--- src/rtl/pulse_counter.sv ---
// pulse_counter: gated pulse counter producing counts per minute; define CPM_BCD_EN for BCD output
module pulse_counter #(
    parameter int GATE_CYCLES = 200000000,
    parameter int CPM_MULT = 60
) (
    input  logic        clk_200MHz,
    input  logic        reset,
    input  logic        pulse_in,
    input  logic        access,
    output logic [21:0] result_for_cpm,
    output logic        end_measurement
);
    localparam int GW = $clog2(GATE_CYCLES + 1);
    localparam int PW = 22 + $clog2(CPM_MULT + 1);
`ifdef CPM_BCD_EN
    localparam logic [21:0] LIM = 22'd399999;
`else
    localparam logic [21:0] LIM = 22'h3FFFFF;
`endif
    typedef enum logic [2:0] {IDLE, COUNT, SCALE, CONVERT, DONE, RELEASE} state_t;
    state_t state;
    logic [2:0] sync;
    logic [GW-1:0] gate;
    logic [21:0] count;
    logic [PW-1:0] prod;
    logic [21:0] sat;
    logic hit;
    assign hit = sync[1] & ~sync[2];
    assign prod = PW'(count) * PW'(CPM_MULT);
    assign sat = (prod > PW'(LIM)) ? LIM : prod[21:0];
`ifdef CPM_BCD_EN
    logic [21:0] bin;
    logic [20:0] bcd;
    logic [19:0] adj;
    logic [21:0] nbcd;
    logic [4:0] step;
    // double-dabble adjust: add 3 to every digit >= 5 before the next shift
    always_comb begin
        adj = bcd[19:0];
        for (int i = 0; i < 5; i++)
            adj[4*i +: 4] = bcd[4*i +: 4] + ((bcd[4*i +: 4] >= 4'd5) ? 4'd3 : 4'd0);
    end
    assign nbcd = {bcd[20], adj, bin[21]};
`endif
    // two-flop synchronizer followed by the edge-detect history flop
    always_ff @(posedge clk_200MHz or posedge reset) begin
        if (reset) sync <= '0;
        else sync <= {sync[1:0], pulse_in};
    end
    // measurement sequencer: gate, scale, optional BCD conversion, handshake
    always_ff @(posedge clk_200MHz or posedge reset) begin
        if (reset) begin
            state <= IDLE;
            gate <= '0;
            count <= '0;
            result_for_cpm <= '0;
            end_measurement <= 1'b0;
`ifdef CPM_BCD_EN
            bin <= '0;
            bcd <= '0;
            step <= '0;
`endif
        end else begin
            case (state)
                IDLE: if (access) begin
                    gate <= '0;
                    count <= '0;
                    state <= COUNT;
                end
                COUNT: begin
                    if (hit && count != 22'h3FFFFF) count <= count + 1'b1;
                    gate <= gate + 1'b1;
                    if (gate == GW'(GATE_CYCLES - 1)) state <= SCALE;
                end
                SCALE: begin
`ifdef CPM_BCD_EN
                    bin <= sat;
                    bcd <= '0;
                    step <= '0;
                    state <= CONVERT;
`else
                    result_for_cpm <= sat;
                    end_measurement <= 1'b1;
                    state <= DONE;
`endif
                end
`ifdef CPM_BCD_EN
                CONVERT: begin
                    bin <= {bin[20:0], 1'b0};
                    bcd <= nbcd[20:0];
                    step <= step + 1'b1;
                    if (step == 5'd21) begin
                        result_for_cpm <= nbcd;
                        end_measurement <= 1'b1;
                        state <= DONE;
                    end
                end
`endif
                DONE: if (!access) state <= RELEASE;
                RELEASE: if (access) begin
                    end_measurement <= 1'b0;
                    gate <= '0;
                    count <= '0;
                    state <= COUNT;
                end
                default: state <= IDLE;
            endcase
        end
    end
endmodule

--- config.mk ---
export PLATFORM = ihp-sg13g2
export DESIGN_NAME = pulse_counter
export DESIGN_NICKNAME = d
export VERILOG_FILES = /design/src/rtl/pulse_counter.sv
export SDC_FILE = /design/constraint.sdc
export NUM_CORES = 1
export LEC_CHECK = 0
export BUFFER_PORTS_ARGS = -buffer_cell sg13g2_buf_2
export CAP_MARGIN = 0
export CORE_MARGIN = 20
export CORE_UTILIZATION = 25
export DETAILED_ROUTE_END_ITERATION = 10
export HOLD_SLACK_MARGIN = 0.15
export SLEW_MARGIN = 20
export SYNTH_ARGS = -nofsm -noshare
export SYNTH_HDL_FRONTEND = slang
export SYNTH_SLANG_ARGS = --single-unit
--- constraint.sdc ---
create_clock -name clk_200MHz -period 2.9 [get_ports clk_200MHz]
set_input_delay 0.435 -clock clk_200MHz [delete_from_list [all_inputs] [get_ports clk_200MHz]]
set_output_delay 0.435 -clock clk_200MHz [all_outputs]
set_load 0.1 [all_outputs]
; Yosys cells after proc, flatten, opt, wreduce, memory -nomap -nowiden
; Index checks and enable logic that the tools add are counted.
[classes]
n_bitwise = 2
mux = 12
mul = 1
n_reduce_logical = 9
addsub = 2
n_lt_le_gt_ge = 1
n_eq_ne = 11
[op_table]
columns = cell, count
row1 = 22-bit 2-to-1 mux, 3
row2 = 28-bit one-hot mux with 2 select lines, 1
row3 = 22-bit one-hot mux with 2 select lines, 1
row4 = "28-bit by 1-bit adder with 28-bit output, second input constant", 1
row5 = "28-bit == test, second input constant", 1
row6 = "28-bit by 22-bit greater-than comparator with 1-bit output, second input constant", 1
row7 = 28-bit 2-to-1 mux, 1
row8 = "22-bit by 4-bit multiplier with 26-bit output, second input constant", 1
row9 = "22-bit by 1-bit adder with 22-bit output, second input constant", 1
row10 = "22-bit inequality test, second input constant", 1
row11 = 3-bit one-hot mux with 4 select lines, 1
row12 = 3-bit 2-to-1 mux, 3
row13 = "2-bit inequality test, second input constant", 4
row14 = "3-bit == test, second input constant", 2
row15 = 3-bit AND reduction, 2
row16 = 2-bit AND reduction, 2
row17 = 2-bit nonzero test, 2
row18 = "3-bit by 1-bit == test with 1-bit output, second input constant", 1
row19 = "3-bit by 2-bit == test with 1-bit output, second input constant", 1
row20 = 3-bit zero test, 1
row21 = "2-bit by 1-bit inequality test with 1-bit output, second input constant", 1
row22 = 1-bit one-hot mux with 2 select lines, 1
row23 = 2-bit OR reduction, 1
row24 = 1-bit AND, 1
row25 = other kinds (3), 3
[totals]
elab_cells = 44
in_bits = 4
regBits = 79
out_inout_bits = 23

; Longest topological paths before layout
; Gate-level depths: netlist (run 1).
[logic_depth]
word_depth = 5
ltp_mapped = 17
ltp_nobuf = 11

; Worst setup path before layout (run 1)
; Ideal clock, no wire load.
[synth_path]
kind = reg2reg
from = register count[4]
to = register result_for_cpm[15]
t_arrival_ps = 1996
setup_slack_ps = 781
setup_time_ps = 123
t_required_ps = 2777
path_buffers = 3
path_stages_with_launch = 15
synth_period_minus_slack_ps = 2119
path_cell_list = dfrbpq_1 > buf_8 > buf_8 > nor2b_1 > mux2_1 > a221oi_1 > xnor2_1 > a221oi_1 > nand2b_1 > a221oi_1 > o21ai_1 > mux2_1 > nor3_2 > buf_8 > a21oi_2
[synth_via]
elab_chain_len = 3
[synth_lines]
columns = item, line_no
row1 = "start, declared", 24  ; logic [21:0] count;
row2 = "start signal, assigned", 71  ; if (hit && count != 22'h3FFFFF) count <= count + 1'b1;
row3 = 22-bit by 4-bit multiplier with 26-bit output (*), 29  ; assign prod = PW'(count) * PW'(CPM_MULT);
row4 = 28-bit by 22-bit greater-than comparator with 1-bit output, 30  ; assign sat = (prod > PW'(LIM)) ? LIM : prod[21:0];
row5 = 22-bit 2-to-1 mux (*), 30
row6 = "end signal, assigned", 82  ; result_for_cpm <= sat;
row7 = "end, declared", 10  ; output logic [21:0] result_for_cpm,
; Mark *: on every way between the ends. The rest lies on a longest branch, timed or not.
; A chain may end at the register's enable or synchronous reset.

; Final worst setup path (run 1)
[layout_path]
from = register count[9]
to = register result_for_cpm[10]
[layout_via]
elab_chain_len = 3
[layout_lines]
columns = item, line_no
row1 = 22-bit by 4-bit multiplier with 26-bit output, 29
row2 = 28-bit by 22-bit greater-than comparator with 1-bit output, 30
row3 = 22-bit 2-to-1 mux, 30
; No other way between the ends.

==> results by group, run 1 <==
Final layout
  – Diode count: 0
  – Post-route cell area: 0.0152 mm^2
  – Layout Nets: 1225
  – Area grow syn2layout: 6.26%
  – Commonest cells after routing, fill and taps aside: nor2_1 (140), o21ai_1 (140), buf_1 (133)
  – Non-Filler Instances: 1221
  – Share of layout cells above drive strength 1: 7.45%

Setup path
  – Crit path depth: 15
  – Required @ worst endpoint: 3070 ps
  – CP max stage delay: 250 ps
  – Crit end category: flop
  – R2r worst-path depth: 15
  – Crit path cell chain: buf_1 > buf_1 > nor2_1 > a221oi_1 > a22oi_1 > nor4_1 > a221oi_1 > buf_2 > a221oi_1 > xor2_1 > or4_1 > nor3_2 > buf_2 > buf_2 > a21oi_2
  – Slowest cell on the critical path: dfrbpq_1
  – Startpoint types: flop
  – Crit path kind: reg -> reg
  – Highest net fanout along the worst path: 8
  – Crit path max-delay family: buffers and inverters
  – CP Buf/Inv Count: 5
  – Critical path arrival: 2820 ps

Timing
  – Slew headroom: 77.9%
  – Max frequency: 0.377 GHz
  – Clk_skew: 6.05 ps
  – Final hold violation count: 0
  – Final TNS setup: 0 ps
  – Max Slew Vio Count: 0
  – Minimum clock period: 2650 ps
  – Pins over their fanout limit: 1
  – Period Utilization, post-route: 91.3%
  – Final setup fails: 0
  – Slew @ Worst Pin: 554 ps
  – RSZ-0062 raised after global routing: false

Status
  – Violated checks: max-fanout violations
  – Status: finished, violations left

Worst hold path
  – Worst Hold Depth: 0
  – Worst Hold Class: reg -> reg

Die
  – N_taps: 0
  – I/O pins: 27
  – Die X-Extent: 279 um
  – Initial Util: 25.6%
  – Die Area: 0.0780 mm^2
  – Num rows: 62
  – Core area: 0.0560 mm^2
  – Die Ht: 279 um

Logic synthesis
  – Most used DFF post-synth: dfrbpq_1
  – Synth Instances: 1148
  – Post-synth top area share: 26.7%
  – Register area share after synthesis: 26.7%
  – Post-synthesis compound-gate area fraction: 25.0%
  – XOR/XNOR share of the synthesized area: 5.07%
  – Yosys warns: 1
  – Yosys cell types: 39
  – Syn_area_per_cell: 12.5 um^2
  – Synth top area cells: dfrbpq_1 (27%), o21ai_1 (8.9%), nor2_1 (7.1%), a221oi_1 (4.8%), nand2_1 (4.3%)
  – Mapped Nets: 1152
  – Simple-Gate Fraction of Synth Area: 31.4%
  – Yosys top cell by area: dfrbpq_1
  – Mux share of post-synthesis cell area: 2.04%
  – Largest family of logic cells by synthesized area: simple AND/OR/NAND/NOR gates
  – Yosys reg bits: 78
  – Synthesized area: 0.0143 mm^2

Global routing
  – Initial antenna violation count: 0
  – Largest net degree at the start of global routing: 17
  – Congestion Overflow GR: 0
  – GRT Resource Usage Total: 5.52%
  – Vias in the first global route: 8218
  – First-pass GRT wire length: 52.2 mm

CTS
  – Later-pin clock latency in the skew report: 300 ps
  – Sink Count: 78
  – Cts hold-fix bufs: 0
  – Total CTS buffers: 17
  – CTS tree: done
  – H-tree levels: 4
  – Clock buffer depth: 2
  – Root Driver: buf_8
  – Clock Pin Slew Worst Setup and Hold Paths: 30 ps

Placement
  – Area after DPL: 0.0144 mm^2
  – RD Place Congestion: 0.507
  – Detail Placement HPWL: 25.3 mm
  – Inst Count DP: 1197
  – PortBufs: 26

Power
  – Peak VDD IR: 8020 uV
  – LEAKAGE: 2600 nW
  – P per Cell Area: 231 mW/mm^2

Route
  – Metal2 WL: 15.9 mm
  – DR WL Metal4: 1.76 mm
  – Antenna-violating nets left: 0
  – DRC errors left: 0
  – DR iter-0 viols: 642
  – Routed vias/inst: 6.89
  – Metal3 wire length: 14.3 mm
  – WL/cell: 26.2 um
  – Detailed Routing Iterations Pass 1: 4
  – Post-Route WL: 32.0 mm
  – Vias: 8407

Flow run
  – Maxcap violations: 0
## logic make-up (layout without fill, tap and decap cells)
group                     Yosys count  after routing
muxes                              15             15
DFF                                78             78
AOI/OAI and AO/OA                 337            337
and+or+nand+nor                   514            514
buffers and inverters             154            227
xor gates and xnor gates           50             50
## worst register-to-register path, stage delays in order, from the launching register on
cell	delay, ps
dfrbpq_1	250
buf_1	200
buf_1	200
nor2_1	80
a221oi_1	130
a22oi_1	190
nor4_1	210
a221oi_1	140
buf_2	120
a221oi_1	220
xor2_1	130
or4_1	190
nor3_2	90
buf_2	130
buf_2	170
a21oi_2	80
## state kept, by name, indices dropped and copies added, names as in the netlist
name             count
state                3
sync                 3
gate                28
end_measurement      1
result_for_cpm      21
count               22
## through the flow
stage                     worst slack [ps]  util (%)  hold WS [ps]  power (mW)
after floorplan                        781         -           184        2.19
after CTS                              202      27.1           198        3.53
after detailed placement               207      25.7           185        2.30
after global routing                  2.19      27.2           193        3.67
final                                  251      27.2           198        3.52
after global placement                 277      25.7           184        2.29
## layer usage
metal,track usage [%],share of wire (%),vias up
Metal4,0.0829,5.5,4
Metal1,-,-,4212
Metal3,8.83,45,319
Metal5,0,0.094,-
Metal2,13.6,50,3872
## power breakdown
group	total, mW	internal (mW)	switching, mW
sequential	1.65	1.58	0.0669
clock	1.22	0.827	0.389
combinational	0.653	0.257	0.396
## cell type report
cell class              count  area [um^2]
multi-input cells         916         9090
clock buffers              17          749
flip-flops and latches     78         3820
clock inverters             2         10.9
fillers                  3935        40800
repair buffers            174         1350
inverters                  34          189
## repair_timing
action                                  4_1_cts  5_1_grt
endpoints found under the setup margin        0       13
setup buffers                                 0        5
gates resized for setup                       0        1
## cells in the mapped netlist, types with 13 or more instances
master and n:
nor2_1 140, o21ai_1 140, nand2_1 85, dfrbpq_1 78, a21oi_1 67, nand3_1 60
buf_1 59, a221oi_1 47, buf_2 42, nand2b_1 42, a22oi_1 40, nor2b_1 40
xnor2_1 37, inv_1 32, and2_1 31, a21o_1 24, nor3_1 21, or2_1 21
a21oi_2 19, nand3b_1 16, mux2_1 14, nor4_1 14, xor2_1 13
## path summary, 6_finish.rpt
| check | slack, ps | to | from |
|---|---|---|---|
| worst max-delay path | 250 | result_for_cpm[10] | count[9] |
| worst min-delay path | 200 | sync[1] | sync[0] |
| worst max register to register | 250 | result_for_cpm[10] | count[9] |
| worst min register to register | 200 | sync[1] | sync[0] |
| max in group asynchronous | 1680 | result_for_cpm[21] | reset |
| min in group asynchronous | 680 | result_for_cpm[9] | reset |
Note: power is estimated with default switching activity, not from simulation.
==> run 2: changes to the inputs <==
--- a/config.mk
+++ b/config.mk
@@ -5,11 +5,12 @@
 export SDC_FILE = /design/constraint.sdc
 export NUM_CORES = 1
 export LEC_CHECK = 0
-export BUFFER_PORTS_ARGS = -buffer_cell sg13g2_buf_2
+export BUFFER_PORTS_ARGS = -buffer_cell sg13g2_buf_1
 export CAP_MARGIN = 0
 export CORE_MARGIN = 20
 export CORE_UTILIZATION = 25
 export DETAILED_ROUTE_END_ITERATION = 10
+export GPL_TIMING_DRIVEN = 0
 export HOLD_SLACK_MARGIN = 0.15
 export SLEW_MARGIN = 20
 export SYNTH_ARGS = -nofsm -noshare
==> run 2 against run 1 <==
The flow still finishes with violations (max-fanout violations). Final cell count is 7.5% higher. Worst hold slack worse by 5.9 ps. Non-clock buffer count is 92 higher. Sequential power hardly changed. First-iteration DRC count is 7.2% higher. Clock-buffer cell count stayed put. Sequential cell count stayed put. Critical path depth is 4 higher. Die area stayed put. Largest power group unchanged.
==> results by group, run 2 (synthesis results as in run 1) <==
Timing
  – Period Utilization, post-route: 95.8%
  – Worst Hold Margin: 192 ps
  – Slew @ Worst Pin: 473 ps
  – Max frequency: 0.360 GHz
  – Final hold violation count: 0
  – Pins over their fanout limit: 1
  – Final setup fails: 0
  – Clk_skew: 8.91 ps
  – Minimum clock period: 2780 ps
  – Slew headroom: 81.1%
  – Max Slew Vio Count: 0

Setup path
  – Highest net fanout along the worst path: 8
  – Crit end category: flop
  – CP max stage delay: 220 ps
  – Slowest cell on the critical path: and4_1
  – Startpoint types: flop
  – Required @ worst endpoint: 3070 ps
  – Critical path arrival: 2950 ps
  – Crit path kind: reg -> reg
  – Crit path cell chain: buf_8 > buf_1 > and4_1 > buf_1 > and2_1 > buf_2 > and2_1 > and4_1 > buf_2 > nor2b_2 > and4_1 > buf_2 > a21oi_2 > nor2_1 > buf_4 > buf_4 > buf_4 > o21ai_1 > o21ai_1

Die
  – I/O pins: 27
  – Die Ht: 279 um
  – Initial Util: 25.6%
  – Die Area: 0.0780 mm^2
  – Num rows: 62
  – N_taps: 0
  – Die X-Extent: 279 um
  – Core area: 0.0560 mm^2

Status
  – Status: finished, violations left
  – Violated checks: max-fanout violations

Final layout
  – Layout Nets: 1317
  – Diode count: 0
  – Non-Filler Instances: 1313
  – Number of fill cells: 3856
  – Share of layout cells above drive strength 1: 12.7%
  – Register area: 0.00382 mm^2
  – Area grow syn2layout: 14.0%
  – Max reg flops: 28
  – Commonest cells after routing, fill and taps aside: buf_1 (157), o21ai_1 (140), nor2_1 (139)
  – Largest Register: gate
  – Multi-input gate area: 0.00912 mm^2
  – Largest registers: gate (28), count (22), result_for_cpm (21)
  – Commonest non-fill, non-tap cell in the layout: buf_1

Power
  – Peak VDD IR: 3360 uV
  – LEAKAGE: 2550 nW
  – P per Cell Area: 222 mW/mm^2
  – Total Power: 3.62 mW

Route
  – Metal3 wire length: 17.4 mm
  – Detailed Routing Iterations Pass 1: 4
  – DRC errors left: 0
  – Antenna-violating nets left: 0
  – Vias: 9101
  – DR iter-0 viols: 688
  – Highest Signal Layer: Metal5
  – Post-Route WL: 37.9 mm
  – Metal2 WL: 17.3 mm
  – WL/cell: 28.9 um
  – DR WL Metal4: 3.22 mm
  – Routed vias/inst: 6.93

Flow run
  – Maxcap violations: 0

CTS
  – H-tree levels: 4
  – Total CTS buffers: 17
  – Sink Count: 78
  – CTS tree: done
  – Root Driver: buf_8
  – Cts hold-fix bufs: 0
  – Clock Pin Slew Worst Setup and Hold Paths: 30 ps
  – Clock buffer depth: 2
  – Later-pin clock latency in the skew report: 300 ps

Global routing
  – Initial antenna violation count: 0
  – First-pass GRT wire length: 59.3 mm
  – Largest net degree at the start of global routing: 17
  – Congestion Overflow GR: 0
  – Vias in the first global route: 8737
  – GRT Resource Usage Total: 6.40%

Placement
  – PortBufs: 26
  – Inst Count DP: 1270
  – RD Place Congestion: 0.510
  – Detail Placement HPWL: 29.7 mm

Worst hold path
  – Worst Hold Class: reg -> reg
[run 2: cell type report]
cell class | count | share of cell area, %
Buffer | 120 | 7.53
Clock buffer | 17 | 4.59
Clock inverter | 2 | 0.0667
Inverter | 34 | 1.18
Multi-Input combinational cell | 916 | 55.9
Sequential cell | 78 | 23.4
Timing Repair Buffer | 146 | 7.34
[run 2: metrics by stage]
step	TNS [ps]	util [%]	instance area (um^2)	setup slack, ps
floorplan	0	-	14300	781
global route	-241	29.1	16300	-36.0
global placement	0	25.9	14500	151
detailed placement	-9540	27.1	15200	-572
CTS	0	28.7	16100	0.360
finish	0	29.1	16300	121
[run 2: path summary, 6_finish.rpt]
check,start,to,slack [ps],cells past startpoint
worst max register to register,count[2],count[1],120,19
worst min register to register,sync[0],sync[1],190,0
max in group asynchronous,reset,gate[5],1570,6
worst max-delay path,count[2],count[1],120,19
min in group asynchronous,reset,result_for_cpm[6],650,3
worst min-delay path,sync[0],sync[1],190,0
[run 2: report_power, final]
| part | total, mW | switching, mW | internal [mW] |
|---|---|---|---|
| clock network | 1.22 | 0.395 | 0.827 |
| registers | 1.63 | 0.0529 | 1.58 |
| logic | 0.766 | 0.444 | 0.323 |
[run 2: what timing repair did]
action,in CTS,in global routing
setup buffers,7,17
setup endpoints to repair,29,32
resized for setup,7,50
pin swaps,5,18
[run 2: metal layers]
| metal | GRT usage (%) | vias to the layer above |
|---|---|---|
| Metal1 | - | 4398 |
| Metal2 | 15.0 | 4178 |
| Metal3 | 10.5 | 517 |
| Metal4 | 0.602 | 8 |
| Metal5 | 0 | - |
[run 2: worst max-delay path: cells and delay by family, from the launching register on]
family | cells | cell delay [ps]
compound gates | 3 | 270
buf+inv | 9 | 1060
flops | 1 | 190
simple gates | 7 | 1130
==> run 3: changes to the inputs <==
--- a/config.mk
+++ b/config.mk
@@ -5,13 +5,17 @@
 export SDC_FILE = /design/constraint.sdc
 export NUM_CORES = 1
 export LEC_CHECK = 0
+export ABC_AREA = 1
 export BUFFER_PORTS_ARGS = -buffer_cell sg13g2_buf_1
 export CAP_MARGIN = 0
+export CELL_PAD_IN_SITES_DETAIL_PLACEMENT = 1
+export CELL_PAD_IN_SITES_GLOBAL_PLACEMENT = 1
 export CORE_MARGIN = 20
 export CORE_UTILIZATION = 25
 export DETAILED_ROUTE_END_ITERATION = 10
 export GPL_TIMING_DRIVEN = 0
 export HOLD_SLACK_MARGIN = 0.15
+export PLACE_DENSITY_LB_ADDON = 0.1
 export SLEW_MARGIN = 20
 export SYNTH_ARGS = -nofsm -noshare
 export SYNTH_HDL_FRONTEND = slang
==> run 3 against run 2 <==
The run ends with max-fanout violations, negative setup slack unresolved. Register-to-register slack worse by 550 ps. Sequential power up 3%. Final cell count down 15%. Synthesized cell count down 25%. Utilization up 3.3 points. Fmax down 16%. Clock skew up 12 ps. First-iteration DRC count down 51%. Worst hold slack better by 1.8 ps. Critical endpoint is now result_for_cpm[3]. Largest power group unchanged.
==> results by group, run 3 <==
Status
  – Status: finished, violations left
  – Violated checks: max-fanout violations, negative setup slack

Power
  – P per Cell Area: 318 mW/mm^2
  – Total Power: 4.24 mW
  – Peak VDD IR: 4280 uV
  – LEAKAGE: 1690 nW

Placement
  – Pre-CTS setup slack: -648 ps
  – Inst Count DP: 912
  – RD Place Congestion: 0.456
  – PortBufs: 26
  – Area after DPL: 0.0110 mm^2
  – Detail Placement HPWL: 18.3 mm

Die
  – Core area: 0.0413 mm^2
  – N_taps: 0
  – Die X-Extent: 246 um
  – Die Area: 0.0606 mm^2
  – Num rows: 53
  – I/O pins: 27
  – Initial Util: 25.7%
  – Die Ht: 246 um

Timing
  – Minimum clock period: 3330 ps
  – Slew headroom: 71.7%
  – Pins over their fanout limit: 1
  – Slew @ Worst Pin: 711 ps
  – RSZ-0062 raised after global routing: true
  – Clk_skew: 20.4 ps
  – Final hold violation count: 0
  – Worst Hold Margin: 194 ps
  – Period Utilization, post-route: 115%
  – Max Slew Vio Count: 0
  – Final WS setup: -428 ps
  – Final TNS setup: -4140 ps
  – Final setup fails: 22
  – Max frequency: 0.300 GHz

Global routing
  – GRT Resource Usage Total: 5.83%
  – Congestion Overflow GR: 0
  – Largest net degree at the start of global routing: 17
  – Vias in the first global route: 6514
  – Initial antenna violation count: 0
  – First-pass GRT wire length: 41.2 mm

Route
  – DR iter-0 viols: 337
  – Metal3 wire length: 11.5 mm
  – Antenna-violating nets left: 0
  – DRC errors left: 0
  – Routed vias/inst: 5.46
  – Detailed Routing Iterations Pass 1: 4
  – WL/cell: 23.9 um
  – Highest Signal Layer: Metal4
  – Vias: 6112
  – DR WL Metal4: 643 um
  – Post-Route WL: 26.8 mm
  – Metal2 WL: 14.7 mm

Final layout
  – Layout Nets: 1124
  – Largest registers: gate (28), count (22), result_for_cpm (21)
  – Largest Register: gate
  – Post-route cell area: 0.0134 mm^2
  – Area grow syn2layout: 25.8%
  – Share of layout cells above drive strength 1: 11.9%
  – Commonest cells after routing, fill and taps aside: buf_1 (249), nand2_1 (111), nor2_1 (106)
  – Final core utilization: 32.4%
  – Non-Filler Instances: 1120
  – Max reg flops: 28
  – Commonest non-fill, non-tap cell in the layout: buf_1
  – Diode count: 0

CTS
  – Clock Pin Slew Worst Setup and Hold Paths: 30 ps
  – Root Driver: buf_8
  – Later-pin clock latency in the skew report: 310 ps
  – H-tree levels: 4
  – CTS tree: done
  – Total CTS buffers: 17
  – Sink Count: 78
  – Clock buffer depth: 2

Setup path
  – Slowest cell on the critical path: dfrbpq_2
  – Crit path kind: reg -> reg
  – Critical path arrival: 3510 ps
  – Crit end category: flop
  – Required @ worst endpoint: 3090 ps
  – Crit path top cell by count: buf_1
  – Highest net fanout along the worst path: 5
  – CP max stage delay: 210 ps
  – Startpoint types: flop

Logic synthesis
  – Synthesized area: 0.0106 mm^2
  – Dominant cell by count in the synthesized netlist: nand2_1
  – Syn_area_per_cell: 12.3 um^2
  – Yosys top cell by area: dfrbpq_1
  – Yosys cell types: 28
  – Post-synth top area share: 36.0%
  – Mapped Nets: 864
  – Yosys reg bits: 78
  – Register area share after synthesis: 36.0%
  – Synth Instances: 860
  – Yosys warns: 1
  – Most instantiated cells after synthesis: nand2_1 (127), nor2_1 (113), inv_1 (93), dfrbpq_1 (78), a21oi_1 (72)
  – Most used DFF post-synth: dfrbpq_1
  – Synth top area cells: dfrbpq_1 (36%), nand2_1 (8.7%), nor2_1 (7.7%), xnor2_1 (7.0%), a21oi_1 (6.2%)

Worst hold path
  – Worst Hold Class: reg -> reg

Flow run
  – Maxcap violations: 0
## run 3: cell types whose count changed after synthesis, moves of 27 or more
| cell | delta |
|---|---|
| a221oi_1 | -47 |
| a22oi_1 | -35 |
| and2_1 | -29 |
| buf_1 | -34 |
| buf_2 | -40 |
| inv_1 | +61 |
| nand2_1 | +42 |
| nand2_2 | +33 |
| nor2_1 | -27 |
| o21ai_1 | -94 |
## run 3: timing repair
item                                    4_1_cts  5_1_grt
setup buffers                               165       61
pin swaps                                    27       17
endpoints found under the setup margin       36       33
resized for setup                            41       30
hold buffers                                  0        0
## run 3: kinds of logic (layout without fill, tap and decap cells)
logic type	count (synthesis)	in the layout	share of synthesized area, %
AOI/OAI and AO/OA	127	127	11.1
xor gates and xnor gates	56	56	7.65
buffers and inverters	125	385	7.57
DFF	78	78	36.0
and+or+nand+nor	474	474	37.7
## run 3: worst max-delay path: cells and delay by family, from the launching register on
family,cells,cell delay (ps)
buffers and inverters,37,2750
flip-flops,1,210
AND/OR/NAND/NOR,4,240
## run 3: worst paths after layout
kind	depth (start not counted)	start	slack, ps	to
min in group asynchronous	4	reset	720	sync[1]
hold / removal	0	sync[0]	190	sync[1]
setup reg to reg	41	count[1]	-430	result_for_cpm[3]
hold reg to reg	0	sync[0]	190	sync[1]
max in group asynchronous	5	reset	1670	result_for_cpm[13]
setup / recovery	41	count[1]	-430	result_for_cpm[3]
## run 3: area by class of cell
type / count / area (um^2)
Fill cell: 3185 / 27900
Clock inverter: 2 / 10.9
Multi-Input combinational cell: 657 / 6140
Clock buffer: 17 / 749
Timing Repair Buffer: 245 / 1890
Sequential cell: 78 / 3830
Inverter: 96 / 544
Buffer: 25 / 200
## run 3: power breakdown
group / internal, mW / switching (mW)
clock: 0.828 / 0.400
sequential: 1.62 / 0.0549
combinational: 0.473 / 0.862
## run 3: layer usage
metal,global-route usage (%),up-vias
Metal1,-,3316
Metal2,14.3,2714
Metal3,9.39,82
Metal4,0.157,0
Metal5,0,-
